[src/rtl/tc_host_driver.sv]
// Host-side driver for one tensor core: streams A and transposed-B rows into the core,
// starts compute, then captures the M*N result stream into a result write port.
module tc_host_driver #(
  parameter int M       = 16,
  parameter int K       = 16,
  parameter int N       = 16,
  parameter int DW_MUL  = 8,
  parameter int DW_ADD  = 32,
  parameter int DW_ROW  = DW_MUL * K,
  parameter int W_IDX   = 16,
  parameter int TIMEOUT = 65535
) (
  input  logic              clk,
  input  logic              reset,
  input  logic              start,
  output logic              busy,
  output logic              done,
  output logic              err_timeout,
  output logic              src_type,
  output logic [W_IDX-1:0]  src_row,
  input  logic              src_valid,
  output logic              src_ready,
  input  logic [DW_ROW-1:0] src_data,
  output logic              tc_enable,
  output logic [DW_ROW-1:0] tc_in_i,
  output logic              tc_in_type,
  output logic              tc_in_state,
  input  logic [1:0]        tc_out_state,
  input  logic [DW_ADD-1:0] tc_out_i,
  input  logic              tc_finish,
  output logic              res_valid,
  output logic [W_IDX-1:0]  res_idx,
  output logic [DW_ADD-1:0] res_data,
  output logic [2:0]        dbg_state_o
);

  localparam logic [2:0] S_IDLE   = 3'd0;
  localparam logic [2:0] S_KICK   = 3'd1;
  localparam logic [2:0] S_LOAD_A = 3'd2;
  localparam logic [2:0] S_LOAD_B = 3'd3;
  localparam logic [2:0] S_GO     = 3'd4;
  localparam logic [2:0] S_RUN    = 3'd5;
  localparam logic [2:0] S_DONE   = 3'd6;

  localparam int W_TMO = (TIMEOUT < 2) ? 1 : $clog2(TIMEOUT + 1);

  localparam logic [W_IDX-1:0] LAST_A   = W_IDX'(M - 1);
  localparam logic [W_IDX-1:0] LAST_B   = W_IDX'(N - 1);
  localparam logic [W_IDX-1:0] LAST_K   = W_IDX'(M * N - 1);
  localparam logic [W_TMO-1:0] TMO_LAST = W_TMO'(TIMEOUT - 1);

  logic [2:0]        state_q, state_d;
  logic [W_IDX-1:0]  row_q, row_d;
  logic [W_IDX-1:0]  k_q, k_d;
  logic [W_TMO-1:0]  tmo_q, tmo_d;
  logic              cap_q, cap_d;
  logic              err_q, err_d;
  logic              res_valid_q, res_valid_d;
  logic [W_IDX-1:0]  res_idx_q, res_idx_d;
  logic [DW_ADD-1:0] res_data_q, res_data_d;

  logic in_load;
  assign in_load = (state_q == S_LOAD_A) || (state_q == S_LOAD_B);

  // Row handshake: a row transfers in every cycle where src_valid && src_ready.
  // src_type/src_row are held until that transfer; src_ready only rises in the load states.
  always_comb begin
    state_d     = state_q;
    row_d       = row_q;
    k_d         = k_q;
    tmo_d       = tmo_q;
    cap_d       = 1'b0;
    err_d       = err_q;
    res_valid_d = 1'b0;
    res_idx_d   = res_idx_q;
    res_data_d  = res_data_q;
    case (state_q)
      S_IDLE: begin
        if (start && (tc_out_state == 2'b00)) state_d = S_KICK;
      end
      S_KICK: begin
        row_d   = '0;
        state_d = S_LOAD_A;
      end
      S_LOAD_A: begin
        if (src_valid) begin
          if (row_q == LAST_A) begin
            row_d   = '0;
            state_d = S_LOAD_B;
          end else begin
            row_d = row_q + 1'b1;
          end
        end
      end
      S_LOAD_B: begin
        if (src_valid) begin
          if (row_q == LAST_B) begin
            row_d   = '0;
            state_d = S_GO;
          end else begin
            row_d = row_q + 1'b1;
          end
        end
      end
      S_GO: begin
        tmo_d   = '0;
        k_d     = '0;
        state_d = S_RUN;
      end
      S_RUN: begin
        cap_d = tc_finish && (tc_out_state == 2'b11);
        tmo_d = tmo_q + 1'b1;
        // The core presents S[k] on out_i one cycle after the finish tap, hence cap_q.
        if (tmo_q == TMO_LAST) begin
          err_d   = 1'b1;
          cap_d   = 1'b0;
          state_d = S_DONE;
        end else if (cap_q) begin
          res_valid_d = 1'b1;
          res_idx_d   = k_q;
          res_data_d  = tc_out_i;
          k_d         = k_q + 1'b1;
          if (k_q == LAST_K) state_d = S_DONE;
        end
      end
      S_DONE: begin
        state_d = S_IDLE;
      end
      default: begin
        state_d = S_IDLE;
      end
    endcase
  end

  always_ff @(posedge clk) begin
    if (reset) begin
      state_q     <= S_IDLE;
      row_q       <= '0;
      k_q         <= '0;
      tmo_q       <= '0;
      cap_q       <= 1'b0;
      err_q       <= 1'b0;
      res_valid_q <= 1'b0;
      res_idx_q   <= '0;
      res_data_q  <= '0;
    end else begin
      state_q     <= state_d;
      row_q       <= row_d;
      k_q         <= k_d;
      tmo_q       <= tmo_d;
      cap_q       <= cap_d;
      err_q       <= err_d;
      res_valid_q <= res_valid_d;
      res_idx_q   <= res_idx_d;
      res_data_q  <= res_data_d;
    end
  end

  always_comb begin
    busy        = (state_q == S_KICK) || in_load || (state_q == S_GO) || (state_q == S_RUN);
    done        = (state_q == S_DONE);
    src_type    = (state_q == S_LOAD_B);
    src_row     = in_load ? row_q : '0;
    src_ready   = in_load && src_valid;
    tc_enable   = (state_q == S_KICK) || (state_q == S_GO) || (state_q == S_RUN) ||
                  (in_load && src_valid);
    tc_in_i     = (in_load && src_valid) ? src_data : '0;
    tc_in_type  = (state_q == S_LOAD_B);
    tc_in_state = (state_q == S_KICK) || (state_q == S_GO);
  end

  assign err_timeout = err_q;
  assign res_valid   = res_valid_q;
  assign res_idx     = res_idx_q;
  assign res_data    = res_data_q;
  assign dbg_state_o = state_q;

endmodule

[config.mk]
export PLATFORM = ihp-sg13g2
export DESIGN_NAME = tc_host_driver
export DESIGN_NICKNAME = d
export VERILOG_FILES = /design/src/rtl/tc_host_driver.sv
export SDC_FILE = /design/constraint.sdc
export NUM_CORES = 1
export LEC_CHECK = 0
export ABC_AREA = 0
export CAP_MARGIN = 40
export CORE_MARGIN = 24
export CORE_UTILIZATION = 60
export CTS_CLUSTER_DIAMETER = 100
export DETAILED_ROUTE_END_ITERATION = 8
export DONT_BUFFER_PORTS = 1
export GPL_ROUTABILITY_DRIVEN = 0
export MAX_ROUTING_LAYER = Metal4
export PLACE_DENSITY = 0.79
export SLEW_MARGIN = 20
export SYNTH_ARGS = -nofsm -noshare
export SYNTH_HDL_FRONTEND = slang
export SYNTH_SLANG_ARGS = --single-unit
[constraint.sdc]
create_clock -name clk -period 1.6 [get_ports clk]
set_input_delay 0.32 -clock clk [delete_from_list [all_inputs] [get_ports clk]]
set_output_delay 0.32 -clock clk [all_outputs]
set_load 0.02 [all_outputs]
==> results of run 1 <==
-- critical path, delay by kind of cell (launching register included) --
family / cells / cell delay, ps
flip-flops: 1 / 190
buffers and inverters: 8 / 560
AND/OR/NAND/NOR: 3 / 340
-- logic make-up (layout without fill, tap and decap cells) --
logic type             count (synthesis)  count (layout)
AO/OA/AOI/OAI                         92              92
XOR/XNOR                              33              33
buffers and inverters                 79             121
flip-flops                           102             102
multiplexers                           3               3
other                                  1             102
AND/OR/NAND/NOR                      403             403
-- metrics by stage --
step / power, mW / setup WS (ps)
floorplan: 3.90 / 170
global placement: 3.99 / -518
detailed placement: 4.00 / -585
CTS: 5.54 / -86.3
global route: 5.76 / -221
finish: 5.62 / -152
-- power breakdown --
part           switching [mW]  internal [mW]
sequential            0.00923           3.46
combinational           0.431          0.311
clock                   0.632          0.773
-- worst paths after layout --
path / from / end / slack [ps] / cells past startpoint
min: reset / row_q[14] / 40 / 1
min reg2reg: tmo_q[10] / tmo_q[10] / 290 / 2
max reg2reg: dbg_state_o[1] / row_q[9] / 120 / 9
max: dbg_state_o[1] / tc_in_i[35] / -150 / 11
-- routing by layer --
layer | global-route usage | up-vias
Metal1 | - | 2575
Metal4 | 0.0139 | 0
Metal3 | 0.183 | 289
Metal5 | - | -
Metal2 | 0.341 | 2642
-- area by class of cell --
| type | count | area (sq um) |
|---|---|---|
| clock buffers | 17 | 392 |
| clock inverters | 10 | 54.4 |
| fillers | 731 | 4300 |
| inverters | 17 | 103 |
| multi-input cells | 531 | 5120 |
| flip-flops and latches | 102 | 5000 |
| tie cells | 102 | 740 |
| repair buffers | 77 | 1260 |
-- cell usage in the layout (no fill, tap or decap), types with 3 or more instances in the layout --
cell / count
and2_2: 118
nand2_1: 117
dfrbpq_1: 102
tiehi: 102
a21oi_1: 65
nor2_1: 55
buf_1: 40
and2_1: 30
inv_1: 25
buf_8: 24
nand4_1: 19
xor2_1: 19
o21ai_1: 15
nor3_1: 14
xnor2_1: 14
nand3_1: 13
buf_16: 13
buf_4: 10
nor4_1: 8
and4_1: 7
buf_2: 7
nand2b_1: 5
a21o_1: 5
nand2_2: 3
nor2b_1: 3
nor3_2: 3
mux2_1: 3
a221oi_1: 3
-- flip-flops by register name (all words and copies together) (netlist names) --
name and flops:
err_timeout 1, res_valid 1, cap_q 1, tmo_q 16, k_q 16, res_data 32
dbg_state_o 3, res_idx 16, row_q 16
-- timing repair --
item / 4_1_cts / 5_1_grt
gates resized for setup: 131 / 78
endpoints found under the setup margin: 134 / 168
setup buffers: 7 / 5
pin swaps: 46 / 60
hold buffers: 0 / 0
hold endpoints to repair: 0 / 0
==> impl_metrics.tcl, run 1 <==
set metrics [dict create \
    wl_metal2_mm 17.6 \
    grt_max_degree 69 \
    violations "max-fanout violations, negative setup slack" \
    drt_first_pass_iters 5 \
    finalInstanceArea_sq_um 12700 \
    clock_sinks 102 \
    ys_top_cells_by_area "dfrbpq_1 (48%), and2_1 (13%), nand2_1 (8.2%)" \
    path_cells "and2_1 -> nand2_2 -> inv_4 -> buf_16 -> buf_16 -> buf_16 -> buf_16 -> buf_16 -> buf_2 -> buf_16 -> and2_2" \
    diodes 0 \
    worst_pin_slew_ps 352 \
    wl_metal3_mm 13.6 \
    die_w_um 180 \
    required_ps 1280 \
    postLayoutCoreUtil 0.747 \
    tapCellCount 0 \
    cts_made_buffers 17 \
    hpwlAfterDp_mm 26.9 \
    synth_xor_area_frac 0.0456 \
    critPathLaunchType "register" \
    synth_comb_area_leader "simple AND/OR/NAND/NOR gates" \
    port_buffers 0 \
    grt_pass1_vias 5003 \
    final_cells 856 \
    synth_seq_area_share 0.476 \
    ys_types 33 \
    syn_avg_cell_area_sq_um 14.7 \
    drv_slew 0 \
    drive_gt1_frac 0.216 \
    num_rows 34 \
    ctsRootBufferMaster "buf_4" \
    clk_latency_ps 340 \
    postSynthCellCount 713 \
    dr.max_layer_used "Metal4" \
    h-tree-depth 4 \
    placed_cells 818 \
    vias_per_cell 6.43 \
    critPathMaxFanout 8 \
    synth_common_cells "and2_1 (148), nand2_1 (118), dfrbpq_1 (102), a21oi_1 (66), nor2_1 (57)" \
    crit_path_end_kind "output port" \
    finalSetupTns_ps -5120 \
    clk_pin_slew_ps 40 \
    clock_skew_ps 5.92 \
    synth_most_common_cell "and2_1" \
    yosys_warnings 1 \
    synth-compound-area-share 0.0836 \
    rsz0062_at_grt "yes" \
    cts_buffer_depth 2 \
    yosysTopAreaCell "dfrbpq_1" \
    ant_nets 0 \
    start_util 0.619 \
    routed_wl_mm 33.7 \
    crit_top_cell "buf_16" \
    nNetsFinal 1015 \
    timing.max_cap.violations 0 \
    syn_to_final_growth_pct 20.6 \
    clock.fmax_mhz 571 \
    core_sq_um 17000 \
    slowest_stage "dfrbpq_1" \
    max_stage_delay_ps 190 \
    synth_area_sq_um 10500 \
    ir_drop_mv 3.01 \
    pin_count 371 \
    synth-simple-area-share 0.330 \
    synth_top_area_frac 0.476 \
    num_vias 5506 \
    slew_headroom 0.860 \
    grt_overflow 0 \
    synthMuxAreaShare 0.00518 \
    hold_path_class "in2reg" \
    drtIter0Drc 427 \
    p_leak_nw 358 \
    setup_slack_ps -152 \
    min_period_ps 1750 \
    grt_pass1_wl_mm 46.3 \
    setup_viol 54 \
    wl_metal4_mm 2.50 \
    fin_crit_sh 1.10 \
    post-route-drc-count 0 \
    ys_seq_elements 102 \
    cts_tree "done" \
    placed_area_sq_um 11200 \
    p_per_area_nw_per_um2 443 \
    path_class "reg2out" \
    hold_ws_ps 41.6 \
    hold_viol_final 0 \
    outcome "finished with violations" \
    die_y_um 180 \
    yosys_most_used_dff "dfrbpq_1" \
    cp.arrival_ps 1430 \
    drv_fanout 1 \
    wire_per_inst_um 39.4 \
    antenna_found_initial 0 \
    die_area_sq_um 32500 \
    grt_util_all_layers 0.180 \
]
Note: power is estimated with default switching activity, not from simulation.
==> run 2, diff against run 1 <==
- PLACE_DENSITY: 0.79 -> unset
- PLACE_DENSITY_LB_ADDON: unset -> 0.08
==> run 2 against run 1 <==
Against the previous run:
- the run still ends with max-fanout violations, negative setup slack unresolved
- sequential cell count did not move
- non-clock buffer count is 6 lower
- fmax increased by 7.6%
- critical path type unchanged
- sequential share of layout area rose by 0.36 points
- utilization decreased by 0.68 points
- first-iteration DRC count fell by 22%
- largest cell class unchanged
- total power shrank 1.0%
==> impl_metrics.tcl, run 2 (synthesis results as in run 1) <==
set metrics [dict create \
    fin_crit_sh 1.02 \
    cts_made_buffers 17 \
    cts_hold_buf 0 \
    grt_pass1_wl_mm 44.9 \
    p_leak_nw 356 \
    hold_path_end "row_q[14]" \
    vias_per_cell 6.25 \
    diodes 0 \
    start_util 0.619 \
    final_cells 850 \
    pin_count 371 \
    cp.arrival_ps 1310 \
    drv_slew 0 \
    wl_metal2_mm 16.8 \
    wl_metal4_mm 2.78 \
    die_area_sq_um 32500 \
    p_sw_mw 1.04 \
    clock_skew_ps 4.13 \
    most-common-layout-cells "nand2_1 (117), and2_2 (103), dfrbpq_1 (102), tiehi (102), a21oi_1 (66)" \
    critPathMaxFanout 8 \
    setup_viol 30 \
    dr.max_layer_used "Metal4" \
    reg2reg_from "k_q[1]" \
    num_vias 5313 \
    timing.rr.end "k_q[15]" \
    r2r_cells 6 \
    port_buffers 0 \
    worst_pin_slew_ps 385 \
    rsz0062_at_grt "yes" \
    wl_metal3_mm 13.4 \
    slew_headroom 0.847 \
    placed_area_sq_um 11300 \
    intPower_mw 4.52 \
    drt_first_pass_iters 4 \
    ant_nets 0 \
    hold_ws_ps 45.2 \
    holdCritStartpoint "reset" \
    power_frac_seq 0.624 \
    clk_latency_ps 330 \
    placed_cells 816 \
    h-tree-depth 4 \
    critPathLaunchType "register" \
    finalInstanceArea_sq_um 12600 \
    post-route-drc-count 0 \
    holdPathStages 1 \
    ir_drop_mv 10.6 \
    antenna_found_initial 0 \
    drv_fanout 1 \
    grt_overflow 0 \
    cts_buffer_depth 2 \
    hold_viol_final 0 \
    grt_util_all_layers 0.175 \
    outcome "finished with violations" \
    postLayoutCoreUtil 0.740 \
    reg2reg_slack_ps 140 \
    timing.max_cap.violations 0 \
    place_ws_ps -347 \
    clk_pin_slew_ps 40 \
    hpwlAfterDp_mm 27.1 \
    path_class "reg2out" \
    tapCellCount 0 \
    drtIter0Drc 332 \
    num_rows 34 \
    min_period_ps 1630 \
    setup_slack_ps -28.8 \
    cts_tree "done" \
    grt_pass1_vias 4982 \
    violations "max-fanout violations, negative setup slack" \
    pwr-share-comb 0.125 \
    total_power_mw 5.56 \
    syn_to_final_growth_pct 19.5 \
    core_sq_um 17000 \
    drive_gt1_frac 0.204 \
    die_w_um 180 \
    switching_share 0.187 \
    ctsRootBufferMaster "buf_4" \
    largest_reg_flops 32 \
    wire_per_inst_um 38.8 \
    clock.fmax_mhz 614 \
    required_ps 1280 \
    clkPwrFrac 0.250 \
    grt_max_degree 69 \
    nNetsFinal 1009 \
    final_common_cell "nand2_1" \
    hold_path_class "in2reg" \
    clock_sinks 102 \
    die_y_um 180 \
    crit_path_end_kind "output port" \
    finalSetupTns_ps -226 \
    p_per_area_nw_per_um2 443 \
    routed_wl_mm 33.0 \
]
==> run 2: cell types whose count changed in the layout (fill, tap and decap cells not counted), moves of 3 or more <==
cell	change
buf_8	+11
buf_2	+3
buf_16	-5
buf_4	-4
buf_1	-11
and2_2	-15
and2_1	+15
==> run 2: critical path, stage by stage (launching register included) <==
cell and delay (ps):
dfrbpq_1 190, and2_1 110, nand2_2 80, inv_4 40, buf_8 70, buf_16 60, buf_16 60, buf_16 60
buf_16 70, buf_16 70, and2_2 150
==> run 2: timing repair <==
action,4_1_cts,5_1_grt
pin swaps,40,36
setup buffers,5,3
setup endpoints to repair,115,144
resized for setup,113,67
==> run 2: worst max-delay path by stage <==
stage                               from      endpoint  depth (start not counted)
after detailed placement       src_valid   tc_in_i[71]                         11
final                     dbg_state_o[1]  tc_in_i[101]                         10
after floorplan           dbg_state_o[2]  tc_in_i[100]                          7
after global placement         src_valid   tc_in_i[71]                         11
after global routing      dbg_state_o[1]  tc_in_i[101]                         10
after CTS                 dbg_state_o[1]   tc_in_i[82]                         11
==> run 2: area by class of cell <==
| cell class | count | area, sq um |
|---|---|---|
| inverters | 17 | 98.0 |
| clock buffers | 17 | 392 |
| fillers | 767 | 4410 |
| tie cells | 102 | 740 |
| flip-flops and latches | 102 | 5000 |
| clock inverters | 10 | 54.4 |
| multi-input cells | 531 | 5090 |
| repair buffers | 71 | 1180 |
==> run 2: metal layers <==
layer / vias up / track usage
Metal1: 2562 / -
Metal2: 2488 / 0.310
Metal3: 263 / 0.180
Metal4: 0 / 0.0335
Metal5: - / -
==> run 2: power groups by stage <==
stage / Combinational (mW) / Clock [mW] / Sequential, mW
after floorplan: 0.388 / 0 / 3.51
after detailed placement: 0.490 / 0 / 3.51
after CTS: 0.628 / 1.43 / 3.47
after global placement: 0.480 / 0 / 3.51
final: 0.698 / 1.39 / 3.47
after global routing: 0.734 / 1.51 / 3.47
==> run 3, diff against run 2 <==
- SKIP_CTS_REPAIR_TIMING: unset -> 1
==> run 3 against run 2 <==
Against the previous run:
- the flow still finishes with violations (max-fanout violations, negative setup slack)
- clock-buffer cell count unchanged
- final cell count fell by 0.12%
- utilization is 0.82 points lower
- highest routed layer unchanged
- design area fell by 1.1%
- register-to-register slack hardly changed
- routed wire length is 1.4% lower
- setup slack got worse by 73 ps
==> impl_metrics.tcl, run 3 (synthesis results as in run 1) <==
set metrics [dict create \
    critPathLaunchType "register" \
    drv_slew 0 \
    timing.max_cap.violations 0 \
    cp.arrival_ps 1380 \
    ant_nets 0 \
    total_power_mw 5.53 \
    required_ps 1280 \
    setup_slack_ps -101 \
    grt_util_all_layers 0.167 \
    hpwlAfterDp_mm 27.1 \
    hold_viol_final 0 \
    rsz0062_at_grt "yes" \
    vias_per_cell 6.30 \
    h-tree-depth 4 \
    syn_to_final_growth_pct 18.2 \
    finalInstanceArea_sq_um 12400 \
    cts_made_buffers 17 \
    tapCellCount 0 \
    clock.fmax_mhz 588 \
    place_ws_ps -347 \
    grt_max_degree 69 \
    path_class "reg2out" \
    drtIter0Drc 347 \
    slew_headroom 0.844 \
    placed_cells 816 \
    most-common-layout-cells "nand2_1 (117), dfrbpq_1 (102), tiehi (102), and2_2 (86), a21oi_1 (66)" \
    hold_ws_ps 45.2 \
    ctsRootBufferMaster "buf_4" \
    die_area_sq_um 32500 \
    nFillCells 782 \
    crit_path_end_kind "output port" \
    finalSetupTns_ps -3200 \
    hold_path_class "in2reg" \
    fin_crit_sh 1.06 \
    cts_buffer_depth 2 \
    pin_count 371 \
    grt_pass1_wl_mm 43.1 \
    drv_fanout 1 \
    final_common_cell "nand2_1" \
    cts_tree "done" \
    p_leak_nw 359 \
    placed_area_sq_um 11300 \
    ir_drop_mv 16.3 \
    grt_overflow 0 \
    min_period_ps 1700 \
    drive_gt1_frac 0.174 \
    p_per_area_nw_per_um2 446 \
    num_vias 5350 \
    die_y_um 180 \
    wire_per_inst_um 38.4 \
    start_util 0.619 \
    drt_first_pass_iters 4 \
    core_sq_um 17000 \
    worst_pin_slew_ps 390 \
    final_cells 849 \
    outcome "finished with violations" \
    clk_pin_slew_ps 40 \
    nNetsFinal 1008 \
    antenna_found_initial 0 \
    clock_sinks 102 \
    routed_wl_mm 32.6 \
    postLayoutCoreUtil 0.732 \
    setup_viol 56 \
    critPathMaxFanout 8 \
    post-route-drc-count 0 \
    largest_reg_flops 32 \
    diodes 0 \
    clock_skew_ps 4.08 \
    violations "max-fanout violations, negative setup slack" \
    port_buffers 0 \
    num_rows 34 \
    grt_pass1_vias 4900 \
    die_w_um 180 \
    clk_latency_ps 330 \
]
## run 3: cell type report
class / count / area (sq um) / area share
clock buffers: 17 / 392 / 0.0316
clock inverters: 10 / 54.4 / 0.00439
inverters: 17 / 98.0 / 0.00789
multi-input cells: 531 / 5050 / 0.407
flip-flops and latches: 102 / 5000 / 0.403
tie cells: 102 / 740 / 0.0596
repair buffers: 70 / 1080 / 0.0873
## run 3: worst paths after layout
check | startpoint | endpoint | slack, ps | cells after the start
setup / recovery | dbg_state_o[1] | tc_in_i[101] | -100 | 11
setup reg to reg | dbg_state_o[2] | k_q[14] | 140 | 8
hold reg to reg | tmo_q[10] | tmo_q[10] | 290 | 2
hold / removal | reset | dbg_state_o[0] | 50 | 1
## run 3: per-layer routing
metal,GRT usage,up-vias,routed length [um],share of wire
Metal5,-,-,0,0
Metal4,0.0290,0,2630,0.081
Metal3,0.174,277,13300,0.41
Metal2,0.296,2513,16600,0.51
Metal1,-,2560,-,-
## run 3: report_power, final
group          internal [mW]  switching (mW)
combinational          0.258           0.407
sequential              3.46          0.0101
clock                  0.773           0.624
total                   4.49            1.04
## run 3: worst max-delay path, stage by stage (launching register included)
cell and delay (ps):
dfrbpq_1 190, and2_1 110, nand2_2 80, inv_4 40, buf_8 70, buf_16 70
buf_16 60, buf_16 60, buf_16 60, buf_16 70, buf_8 70, and2_2 140
